## src/rtl/scu_pkg.sv

```systemverilog
`default_nettype none
// ============================================================================
//  Module      : scu_pkg
//  Description : Shared opcodes, ALU function codes, PC source encodings and
//                the sequencer state type for the SCU multi-cycle control.
//  Revision    : 1.0 - initial release
// ============================================================================
package scu_pkg;

    // Instruction opcodes (instr[31:28])
    localparam logic [3:0] c_op_nop  = 4'b0000;
    localparam logic [3:0] c_op_st   = 4'b0011;
    localparam logic [3:0] c_op_add  = 4'b0100;
    localparam logic [3:0] c_op_inc  = 4'b0101;
    localparam logic [3:0] c_op_neg  = 4'b0110;
    localparam logic [3:0] c_op_sub  = 4'b0111;
    localparam logic [3:0] c_op_j    = 4'b1000;
    localparam logic [3:0] c_op_brz  = 4'b1001;
    localparam logic [3:0] c_op_jm   = 4'b1010;
    localparam logic [3:0] c_op_brn  = 4'b1011;
    localparam logic [3:0] c_op_ld   = 4'b1110;
    localparam logic [3:0] c_op_svpc = 4'b1111;

    // ALU function codes
    localparam logic [3:0] c_alu_add = 4'b0100;
    localparam logic [3:0] c_alu_inc = 4'b0101;
    localparam logic [3:0] c_alu_neg = 4'b0110;
    localparam logic [3:0] c_alu_sub = 4'b0111;

    // PC source select
    localparam logic [1:0] c_pc_inc = 2'b00;
    localparam logic [1:0] c_pc_reg = 2'b01;
    localparam logic [1:0] c_pc_mem = 2'b10;

    typedef enum logic [2:0] {
        S_IDLE   = 3'd0,
        S_FETCH  = 3'd1,
        S_DECODE = 3'd2,
        S_EXEC   = 3'd3,
        S_MEM    = 3'd4,
        S_WB     = 3'd5,
        S_HALT   = 3'd6
    } state_t;

    // Opcodes with no defined instruction
    function automatic logic is_illegal(input logic [3:0] op);
        return (op == 4'b0001) || (op == 4'b0010) ||
               (op == 4'b1100) || (op == 4'b1101);
    endfunction

    // ADD/INC/NEG/SUB occupy 01xx; only these update the flags
    function automatic logic is_alu_op(input logic [3:0] op);
        return op[3:2] == 2'b01;
    endfunction

endpackage
`default_nettype wire

```

## src/rtl/seq_mem_timer.sv

```systemverilog
`default_nettype none
// ============================================================================
//  Module      : seq_mem_timer
//  Description : Wait-cycle counter for a memory handshake. Cleared while no
//                request is outstanding or when the ack arrives; flags
//                expiry on the LIMIT-th consecutive un-acked request cycle.
//  Revision    : 1.0 - initial release
// ============================================================================
module seq_mem_timer #(
    parameter int LIMIT = 16
) (
    input  logic clk,
    input  logic rst,
    input  logic clr,
    input  logic en,
    output logic expired
);

    localparam int              c_w        = (LIMIT < 2) ? 1 : $clog2(LIMIT + 1);
    localparam logic [c_w-1:0]  c_limit_m1 = c_w'(LIMIT - 1);

    logic [c_w-1:0] r_count;

    // Count un-acked request cycles, holding at the limit
    always_ff @(posedge clk) begin
        if (rst || clr) begin
            r_count <= '0;
        end else if (en && !expired) begin
            r_count <= r_count + c_w'(1);
        end
    end

    assign expired = (r_count >= c_limit_m1);

endmodule
`default_nettype wire

```

## src/rtl/multicycle_sequencer.sv

```systemverilog
`default_nettype none
// ============================================================================
//  Module      : multicycle_sequencer
//  Description : FETCH/DECODE/EXEC/MEM/WB control FSM for the SCU datapath
//                sharing one memory port between fetch and data access. Holds
//                the Z/N flags, resolves branches, times out memory waits and
//                halts on illegal opcodes.
//  Revision    : 1.0 - initial release
// ============================================================================
module multicycle_sequencer
    import scu_pkg::*;
#(
    parameter int MEM_TIMEOUT = 16,
    parameter int CNT_W       = 16
) (
    input  logic             clk,
    input  logic             rst,
    input  logic [3:0]       opcode,
    input  logic             alu_z,
    input  logic             alu_n,
    input  logic             mem_ack,
    output logic             mem_req,
    output logic             mem_we,
    output logic             mem_addr_sel,
    output logic             ir_load,
    output logic             pc_write,
    output logic [1:0]       pc_src,
    output logic             reg_write,
    output logic             mem_to_reg,
    output logic             alu_src,
    output logic [3:0]       alu_op,
    output logic             svpc,
    output logic             halted,
    output logic             err_illegal,
    output logic             err_timeout,
    output logic [CNT_W-1:0] retired
);

    state_t           r_state;
    state_t           w_next_state;
    logic [3:0]       r_op;
    logic             r_z;
    logic             r_n;
    logic             r_err_illegal;
    logic             r_err_timeout;
    logic [CNT_W-1:0] r_retired;
    logic             w_wait_state;
    logic             w_timer_clr;
    logic             w_timer_en;
    logic             w_timer_expired;
    logic             w_retire;

    assign w_wait_state = (r_state == S_FETCH) || (r_state == S_MEM);
    assign w_timer_clr  = !w_wait_state || mem_ack;
    assign w_timer_en   = w_wait_state && !mem_ack;
    assign w_retire     = (w_next_state == S_FETCH) &&
                          ((r_state == S_EXEC) || (r_state == S_MEM) || (r_state == S_WB));

    seq_mem_timer #(
        .LIMIT (MEM_TIMEOUT)
    ) u_timer (
        .clk     (clk),
        .rst     (rst),
        .clr     (w_timer_clr),
        .en      (w_timer_en),
        .expired (w_timer_expired)
    );

    // State register
    always_ff @(posedge clk) begin
        if (rst) begin
            r_state <= S_IDLE;
        end else begin
            r_state <= w_next_state;
        end
    end

    // Latched opcode, condition flags, sticky error causes and retire count
    always_ff @(posedge clk) begin
        if (rst) begin
            r_op          <= c_op_nop;
            r_z           <= 1'b0;
            r_n           <= 1'b0;
            r_err_illegal <= 1'b0;
            r_err_timeout <= 1'b0;
            r_retired     <= '0;
        end else begin
            if (r_state == S_DECODE) begin
                r_op <= opcode;
                if (is_illegal(opcode)) begin
                    r_err_illegal <= 1'b1;
                end
            end
            if ((r_state == S_EXEC) && is_alu_op(r_op)) begin
                r_z <= alu_z;
                r_n <= alu_n;
            end
            if (w_wait_state && !mem_ack && w_timer_expired) begin
                r_err_timeout <= 1'b1;
            end
            if (w_retire) begin
                r_retired <= r_retired + CNT_W'(1);
            end
        end
    end

    // Next-state and control strobe decode
    always_comb begin
        w_next_state = r_state;
        mem_req      = 1'b0;
        mem_we       = 1'b0;
        mem_addr_sel = 1'b0;
        ir_load      = 1'b0;
        pc_write     = 1'b0;
        pc_src       = c_pc_inc;
        reg_write    = 1'b0;
        mem_to_reg   = 1'b0;
        alu_src      = 1'b0;
        alu_op       = c_alu_add;
        svpc         = 1'b0;
        halted       = 1'b0;

        case (r_state)
            S_IDLE: begin
                w_next_state = S_FETCH;
            end

            S_FETCH: begin
                mem_req = 1'b1;
                if (mem_ack) begin
                    ir_load      = 1'b1;
                    pc_write     = 1'b1;
                    pc_src       = c_pc_inc;
                    w_next_state = S_DECODE;
                end else if (w_timer_expired) begin
                    w_next_state = S_HALT;
                end
            end

            S_DECODE: begin
                w_next_state = is_illegal(opcode) ? S_HALT : S_EXEC;
            end

            S_EXEC: begin
                case (r_op)
                    c_op_add, c_op_sub: begin
                        alu_op       = r_op;
                        w_next_state = S_WB;
                    end
                    c_op_inc, c_op_neg: begin
                        alu_op       = r_op;
                        alu_src      = 1'b1;
                        w_next_state = S_WB;
                    end
                    c_op_ld, c_op_st: begin
                        alu_src      = 1'b1;
                        w_next_state = S_MEM;
                    end
                    c_op_jm: begin
                        w_next_state = S_MEM;
                    end
                    c_op_svpc: begin
                        w_next_state = S_WB;
                    end
                    c_op_j: begin
                        pc_write     = 1'b1;
                        pc_src       = c_pc_reg;
                        w_next_state = S_FETCH;
                    end
                    c_op_brz: begin
                        pc_write     = r_z;
                        pc_src       = r_z ? c_pc_reg : c_pc_inc;
                        w_next_state = S_FETCH;
                    end
                    c_op_brn: begin
                        pc_write     = r_n;
                        pc_src       = r_n ? c_pc_reg : c_pc_inc;
                        w_next_state = S_FETCH;
                    end
                    default: begin
                        w_next_state = S_FETCH;
                    end
                endcase
            end

            S_MEM: begin
                mem_req      = 1'b1;
                mem_addr_sel = 1'b1;
                mem_we       = (r_op == c_op_st);
                if (mem_ack) begin
                    if (r_op == c_op_ld) begin
                        w_next_state = S_WB;
                    end else begin
                        if (r_op == c_op_jm) begin
                            pc_write = 1'b1;
                            pc_src   = c_pc_mem;
                        end
                        w_next_state = S_FETCH;
                    end
                end else if (w_timer_expired) begin
                    w_next_state = S_HALT;
                end
            end

            S_WB: begin
                reg_write    = 1'b1;
                mem_to_reg   = (r_op == c_op_ld);
                svpc         = (r_op == c_op_svpc);
                w_next_state = S_FETCH;
            end

            S_HALT: begin
                halted = 1'b1;
            end

            default: begin
                w_next_state = S_IDLE;
            end
        endcase
    end

    assign err_illegal = r_err_illegal;
    assign err_timeout = r_err_timeout;
    assign retired     = r_retired;

endmodule
`default_nettype wire

```

## config.mk

```make
export PLATFORM = ihp-sg13g2
export DESIGN_NAME = multicycle_sequencer
export DESIGN_NICKNAME = d
export VERILOG_FILES = /design/src/rtl/scu_pkg.sv /design/src/rtl/seq_mem_timer.sv /design/src/rtl/multicycle_sequencer.sv
export SDC_FILE = /design/constraint.sdc
export NUM_CORES = 1
export LEC_CHECK = 0
export ABC_AREA = 0
export BUFFER_PORTS_ARGS = -buffer_cell sg13g2_buf_2
export CAP_MARGIN = 20
export CORE_UTILIZATION = 40
export CTS_CLUSTER_DIAMETER = 120
export CTS_CLUSTER_SIZE = 6
export DETAILED_ROUTE_END_ITERATION = 16
export PLACE_DENSITY = 0.65
export SYNTH_ARGS = -nofsm -noshare
export SYNTH_HDL_FRONTEND = slang
export SYNTH_SLANG_ARGS = --single-unit
export TNS_END_PERCENT = 30
```

## constraint.sdc

```tcl
create_clock -name clk -period 2.5 [get_ports clk]
set_input_delay 0.125 -clock clk [delete_from_list [all_inputs] [get_ports clk]]
set_output_delay 0.125 -clock clk [all_outputs]
set_load 0.01 [all_outputs]
```

==> results, run 1 <==
- The run finished with clean final reports.
- Once detail routing completed, the nets flagged for antenna violations numbered 0.
- Post-CTS timing repair inserted 0 buffers for setup.
- Using the TritonRoute via totals, the vias-per-cell ratio works out to 5.30.
- The repair_antennas step left the layout with diodes totalling 0.
- The core region is 0.00832 mm².
- The final wirelength is 6.26 mm.
- The final setup skew is 0.00927 ns.
- The root buffer selected by CTS is sg13g2_buf_4.
- The number of clock buffers inserted by TritonCTS is 9.
- The share of post-route cells with drive strength above 1 is 16.2%.
- The via count of the first global-routing pass was 1624.
- The insertion delay of the later-clocked pin in the worst-skew pair is 0.22 ns.
- The total power after layout is 1.01 mW.
- In the global route stage, Metal3 resource usage came out at 8.26%.
- The required time of the critical path is 2.59 ns.
- Setup repair after global routing left no endpoint under its margin.
- The cell area after layout is 0.00408 mm².
- Power spread over the standard cell area amounts to 249 mW/mm².
- The number of pins exceeding their max-slew limit in the final report was 0.
- The worst flop-to-flop path startpoint is r_state[1].
- The net total in the final layout is 319.
- The congestion estimate from routability-driven global placement came to 0.466.
- The area after detailed placement is 0.00394 mm².
- For this run, design rule violations remaining after detail routing come to 0.
- Clock-pin slew was measured on the worst setup and hold paths at 0.04 ns.
- The average cell area after synthesis is 14.9 µm².
- The core utilization of the finished layout is 49.0%.
- The total leakage power is 272 nW.
- In this run the most critical hold path is launched from rst.
- In the synthesized netlist, the number of instances is 229.
- Measured along the y axis, the die boundary spans 127 µm.
- At the pin with the least slew margin, the transition time is 0.354 ns.
- The die is 127 µm wide.
- The final number of hold-violating endpoints is 0.
- The worst pin sits at a relative slew slack of 85.9%.
- The detailed router finished its first iteration with 98 violations.
- For this run, the leading register cell type out of synthesis is sg13g2_dfrbpq_1.
- The max-fanout violation count was 0.
- For the worst flop-to-flop path, the logic depth is 7.
- By area the synthesized netlist is led by sg13g2_dfrbpq_1, sg13g2_a21oi_1, sg13g2_nor2_1.
- Synthesis instantiated 30 different standard cells from the library.
- The Metal2 global-route usage is 14.6%.
- The type of the most critical hold path is in -> reg.
- The layer flagged by global routing as most heavily used is Metal2.
- The HPWL after detailed placement is 4.93 mm.
- The destination of the worst hold path is retired[8].
- Global routing used 0% of the available Metal4 tracks.
- The flop and latch count out of synthesis is 32.
- TritonCTS built the clock tree.
- The post-synthesis instance area is 0.00340 mm².
- In this run, post-CTS repair resized a total of 0 instances.
- The I/O pin count is 43.
- The number of antenna violations at the first check in global routing came to 0.
- The total congestion overflow is 0.
- The clock net sink count is 32.
- Summed over its instances, the top area cell type makes up 46.1% of the synthesized netlist area.
- The longest clock path from root to sink contains 2 buffers.
- Dividing the detail-routed wire length by the instance count gives 20.3 µm.
- The flop-to-flop setup slack is 0.92 ns.
- The endpoint kind of the worst setup timing path is a flip-flop.
- In this run the critical register-to-register path is captured at retired[15].
- The kind of critical path is reg -> reg.
- Counting instances, the worst hold path has a depth of 2.
- For this configuration, the core starts out at a cell density of 40.9%.
- The first global-routing pass estimated 9.73 mm of wire.
- The synthesis-to-layout area growth is 19.8%.
- The final count of negative-setup-slack endpoints is 0.
- VDD sags by at most 0.00432 V.
- The length of the first detailed-routing pass in iterations is 4.
- The signal arrival time at the worst endpoint is 1.68 ns.
- Of all nets on the critical path, the largest fanout is 8.
- Global routing used 5.52% of the available tracks across all layers.
- The H-tree depth reported by CTS is 3.
- The minimum clock period after layout is 1.58 ns.
- The biggest area contributor in the post-synthesis netlist is sg13g2_dfrbpq_1.
- The part of the cycle the worst path needs is 63.4%.
- The nature of the critical path startpoint is a flip-flop.
- The setup TNS after final layout is 0 ns.
- The share of the Yosys chip area taken by registers is 46.1%.
- The cts-stage hold buffer count is 0.
- The die footprint is 0.0162 mm².
- The Yosys warning count is 1.
- After floorplanning, the core was divided into 24 placement rows.
- The maximum number of pins on one net before global-route repair is 9.
- The count of buffers added on input and output ports is 40.
- Max-cap violations in this run came to 0.
- Timing would allow up to 631 MHz.
- The detailed router placed 1631 vias in this run.
- The inserted tap cell count is 0.
## where the power goes
group	switching, mW	internal (mW)	total [mW]
registers	0.00513	0.701	0.706
clock network	0.121	0.131	0.253
logic	0.0363	0.0190	0.0554
## flip-flops by register name (all words and copies together), names as in the netlist
signal,cells
retired,16
u_timer.r_count,5
r_op,4
r_state,3
err_illegal,1
err_timeout,1
r_n,1
r_z,1
## worst max path at each step
stage / start / endpoint
finish: r_state[1] / retired[15]
global route: r_state[1] / retired[15]
CTS: r_state[1] / retired[15]
detailed placement: r_state[1] / retired[15]
global placement: r_state[1] / retired[15]
floorplan: r_state[0] / retired[15]
## area by class of cell
| class | instances | area [µm²] |
|---|---|---|
| Timing Repair Buffer | 51 | 443 |
| Fill cell | 539 | 4240 |
| Sequential cell | 32 | 1570 |
| Multi-Input combinational cell | 165 | 1590 |
| Tie cell | 34 | 247 |
| Inverter | 17 | 92.5 |
| Clock buffer | 9 | 131 |
## metal layers
layer	wire length [µm]	vias up
Metal4	59	2
Metal3	2570	16
Metal1	-	925
Metal5	9	-
Metal2	3620	688
## worst max-delay path, stage by stage, from the launching register on
cell,delay [ns]
sg13g2_dfrbpq_1,0.25
sg13g2_nand3b_1,0.15
sg13g2_buf_1,0.18
sg13g2_a221oi_1,0.12
sg13g2_nor2b_1,0.14
sg13g2_nor4_2,0.34
sg13g2_nand4_1,0.18
sg13g2_a21oi_1,0.09
## Yosys cell counts, drive strengths merged (7+ instances only)
master   n
nor3    11
nor2b    7
nor4     7
buf     13
nor2    26
inv     17
o21ai   17
nand3    8
dfrbpq  32
xnor2   11
a21oi   22
nand2   18
## stage by stage
step                      hold WS [ns]  setup WS, ns  instances
final                           0.0525         0.915        308
after floorplan                  0.231          1.27        261
after detailed placement         0.283         0.947        299
after CTS                       0.0446         0.919        308
after global routing            0.0353         0.748        308
after global placement           0.277         0.959        299
## cells by family (layout without fill, tap and decap cells)
logic type      Yosys count  after routing  synth area share [%]
compound gates           45             45                  12.6
simple gates            107            107                  28.7
other cells               2             34                 0.427
flops                    32             32                  46.1
buf+inv                  30             77                  6.61
xor+xnor                 13             13                  5.55
## cell usage in the layout, fill, tap and decap left out, types with 2 or more instances in the layout
| master | count |
|---|---|
| sg13g2_xnor2_1 | 11 |
| sg13g2_nor2b_1 | 7 |
| sg13g2_nand2b_1 | 4 |
| sg13g2_nand3b_1 | 6 |
| sg13g2_nand2_1 | 18 |
| sg13g2_nand4_1 | 5 |
| sg13g2_nor3_1 | 11 |
| sg13g2_a21oi_1 | 22 |
| sg13g2_a22oi_1 | 2 |
| sg13g2_o21ai_1 | 17 |
| sg13g2_and4_1 | 3 |
| sg13g2_nor2_1 | 26 |
| sg13g2_or3_1 | 3 |
| sg13g2_buf_2 | 40 |
| sg13g2_xor2_1 | 2 |
| sg13g2_or2_1 | 2 |
| sg13g2_a21o_1 | 3 |
| sg13g2_buf_1 | 11 |
| sg13g2_nand3_1 | 8 |
| sg13g2_and2_1 | 6 |
| sg13g2_buf_4 | 9 |
| sg13g2_tiehi | 33 |
| sg13g2_dfrbpq_1 | 32 |
| sg13g2_nor4_1 | 6 |
| sg13g2_inv_1 | 17 |
Note: power is estimated with default switching activity, not from simulation.
==> run 2: changes to the inputs <==
- PLACE_DENSITY: 0.65 -> 0.67
- clock period: 2.5 -> 1.3 ns (I/O delays scaled with it)
==> run 2 against run 1 <==
Against the previous run: combinational power increased by 110%; sequential cell count is the same; setup slack got worse by 0.89 ns; utilization is 2.4 points higher; first-iteration DRC count decreased by 19%; global-route usage is 0.29 points higher; routed wire length increased by 2.8%; worst hold slack lost 0.033 ns; via count rose by 5.2%; count of clock-buffer cells in the layout unchanged; die area is the same; cell count increased by 5.5%; largest power group unchanged; highest routed layer is now Metal4.
==> results, run 2 (synthesis gave the netlist of run 1 again) <==
- Of the total power, the share spent switching nets is 15.7%.
- The number of max-cap violations is 0.
- After detailed routing, the average wire length per cell comes to 19.8 µm.
- The final wirelength is 6.43 mm.
- The most critical setup path has its startpoint at r_op[3].
- After the flow finishes, the layout carries non-filler instances totaling 325.
- The core area is 0.00832 mm².
- Fill cells in the final layout number 517.
- The normalized max-slew margin is 90.9%.
- The first global-routing pass estimated 10.3 mm of wire.
- At the later pin of the worst-skew pair, clock insertion delay measures 0.22 ns.
- The clock transition at the registers of the reported paths is 0.04 ns.
- Setup slack closes at 0.0258 ns.
- In this run, the combinational gates consume 5.9% of the power.
- The overall global routing resource usage is 5.80%.
- The max-fanout violation count is 0.
- The CTS tree is built.
- Compared with the post-synthesis result, the final layout area differs by 25.7%.
- The total leakage power is 263 nW.
- The via count of the first global-routing pass came to 1780.
- Setup violations remaining at the end of the flow were counted as 0.
- The initialized floorplan defines 24 standard-cell rows.
- The count of cells along the worst register-to-register path is 8.
- The share of total power dissipated in the clock network is 24.4%.
- The worst flop-to-flop path startpoint is r_op[3].
- The final critical path takes up 98.0% of the cycle.
- The minimum setup slack after placement is -0.0155 ns.
- STA classifies the critical path endpoint as a flip-flop.
- The destination of the worst hold path is r_z.
- The post-route netlist has 20.9% of its cells at a drive strength greater than 1.
- The inserted tap cell count is 0.
- The power per standard cell area is 456 mW/mm².
- The final number of hold-violating endpoints is 0.
- The vertical die dimension is 127 µm.
- The critical path is of the reg -> reg type.
- The number of cells after detailed placement is 313.
- The smallest clock period supported by the final layout is computed as 1.27 ns.
- In this run the number of H-tree levels came out at 3.
- In this run, CTS created clock tree buffers numbering 9.
- The worst hold path depth is 3.
- Before antenna repair, the detailed router went through 4 iterations.
- The library cell used most frequently in the layout, excluding fill and tap cells, is sg13g2_buf_2.
- The required time of the critical path is 1.39 ns.
- The startpoint identified for the worst hold timing path is alu_z.
- Setup repair after global routing could not meet its margin everywhere.
- For the pin with the worst max-slew slack, the measured transition is 0.227 ns.
- The setup check on the worst reg-to-reg path leaves a slack of 0.03 ns.
- The maximum fanout encountered on the critical timing path is 6.
- Sequential cells account for 69.7% of the total power.
- The via density per instance is 5.28.
- The routed layout has 1715 vias.
- In this run the horizontal extent of the chip is 127 µm.
- The violation count after the first detailed-routing iteration is 79.
- The clock passes through at most 2 buffers.
- The initial utilization of the core area, before any placement, comes to 40.9%.
- The nature of the critical path startpoint is a flip-flop.
- The total congestion overflow is 0.
- The number of pins exceeding their max-slew limit in the final report is 0.
- Entering global routing, the biggest net connects 9 pins.
- CTS placed an instance of sg13g2_buf_4 at the clock tree root.
- Leaving out fill and tap cells, the most frequent cells in the layout are sg13g2_buf_2, sg13g2_tiehi, sg13g2_nor2_1, sg13g2_dfrbpq_1, sg13g2_buf_1.
- The worst vdd rail ir drop is 0.00302 V.
- The type of the most critical hold path is in -> reg.
- The signal arrival time at the worst endpoint is 1.37 ns.
- Routability-driven placement finished with a final weighted congestion of 0.464.
- The count of nets left with antenna violations once routing finished came out at 0.
- The die covers 0.0162 mm².
- The clock net sink count is 32.
- The net total in the final layout is 336.
- For this design the total switching power over the nets is 0.305 mW.
- The worst flop-to-flop path endpoint is retired[9].
- The final setup skew is 0.00273 ns.
- In the routed design, unresolved DRC markers number 0.
- Port buffering added 40 buffers.
- The number of antenna violations at the first check in global routing is 0.
- The total half-perimeter wirelength after legalization and detailed placement is 5.09 mm.
- The internal power is 1.64 mW.
- For this design the top-level I/O count stands at 43.
- The flow ran to the end, and the final reports show no timing, DRC or antenna violations.
- The number of antenna diodes in the final layout is 0.
- The number of flip-flops in the largest register is 16.
- The maximum operating frequency is 785 MHz.
- In this run, post-CTS hold repair placed 0 buffers.
[run 2: cell types whose count changed in the layout (fill, tap and decap cells not counted)]
cell	before	now
sg13g2_nor3_2	0	1
sg13g2_nor4_1	6	3
sg13g2_dfrbpq_2	0	6
sg13g2_nor3_1	11	10
sg13g2_nor2b_2	0	3
sg13g2_buf_1	11	23
sg13g2_dfrbpq_1	32	26
sg13g2_nor4_2	1	4
sg13g2_nor2b_1	7	4
sg13g2_buf_4	9	10
sg13g2_buf_2	40	44
[run 2: timing repair]
item / CTS / global route
gates resized for setup: 3 / 13
pin swaps: 2 / 5
endpoints found under the setup margin: 2 / 17
setup buffers: 0 / 3
[run 2: power by group through the flow]
stage / registers, mW / clock network (mW) / logic (mW)
finish: 1.36 / 0.475 / 0.115
global route: 1.36 / 0.533 / 0.131
CTS: 1.36 / 0.497 / 0.112
detailed placement: 1.37 / 0 / 0.111
global placement: 1.37 / 0 / 0.109
floorplan: 1.37 / 0 / 0.0806
[run 2: layer usage]
metal   part of all wire, %  routed length, µm  vias to the layer above  global-route usage, %
Metal5                    0                  0                        -                      0
Metal4                 0.65                 42                        0                      0
Metal3                   41               2630                        7                   8.71
Metal2                   58               3760                      747                   15.3
Metal1                    -                  -                      961                      -
[run 2: area by class of cell]
cell class / instances / area (µm²) / share of cell area, %
tie: 34 / 247 / 5.77
inverter: 17 / 92.5 / 2.16
clock buffer: 9 / 131 / 3.06
timing repair buffer: 68 / 581 / 13.6
multi-input combinational: 165 / 1650 / 38.5
sequential: 32 / 1580 / 36.9
[run 2: stage by stage]
step	hold WS, ns	utilization (%)	instance area (µm²)	setup TNS [ns]	power (mW)
6_report	0.0198	51.4	4270	0	1.95
3_5_place_dp	0.246	48.7	4050	-0.0155	1.48
4_1_cts	0.0116	50.4	4190	0	1.96
5_1_grt	0.000716	51.4	4270	-0.169	2.02
3_3_place_gp	0.238	48.7	4050	0	1.48
2_1_floorplan	0.171	-	3630	0	1.45
[run 2: worst max-delay path: stages (launching register included)]
cell and delay [ns]:
sg13g2_dfrbpq_2 0.22, sg13g2_nand2b_1 0.10, sg13g2_a21o_1 0.11, sg13g2_o21ai_1 0.06, sg13g2_buf_2 0.09, sg13g2_buf_1 0.07
sg13g2_or4_1 0.27, sg13g2_or3_1 0.15, sg13g2_a21oi_1 0.07
[run 2: worst max-delay path by stage]
stage | endpoint | slack (ns) | cells past startpoint
2_1_floorplan | retired[15] | 0.07 | 8
6_report | retired[9] | 0.03 | 8
5_1_grt | retired[9] | -0.05 | 8
3_3_place_gp | retired[13] | 0.04 | 7
3_5_place_dp | retired[13] | -0.02 | 7
4_1_cts | retired[6] | 0.01 | 7
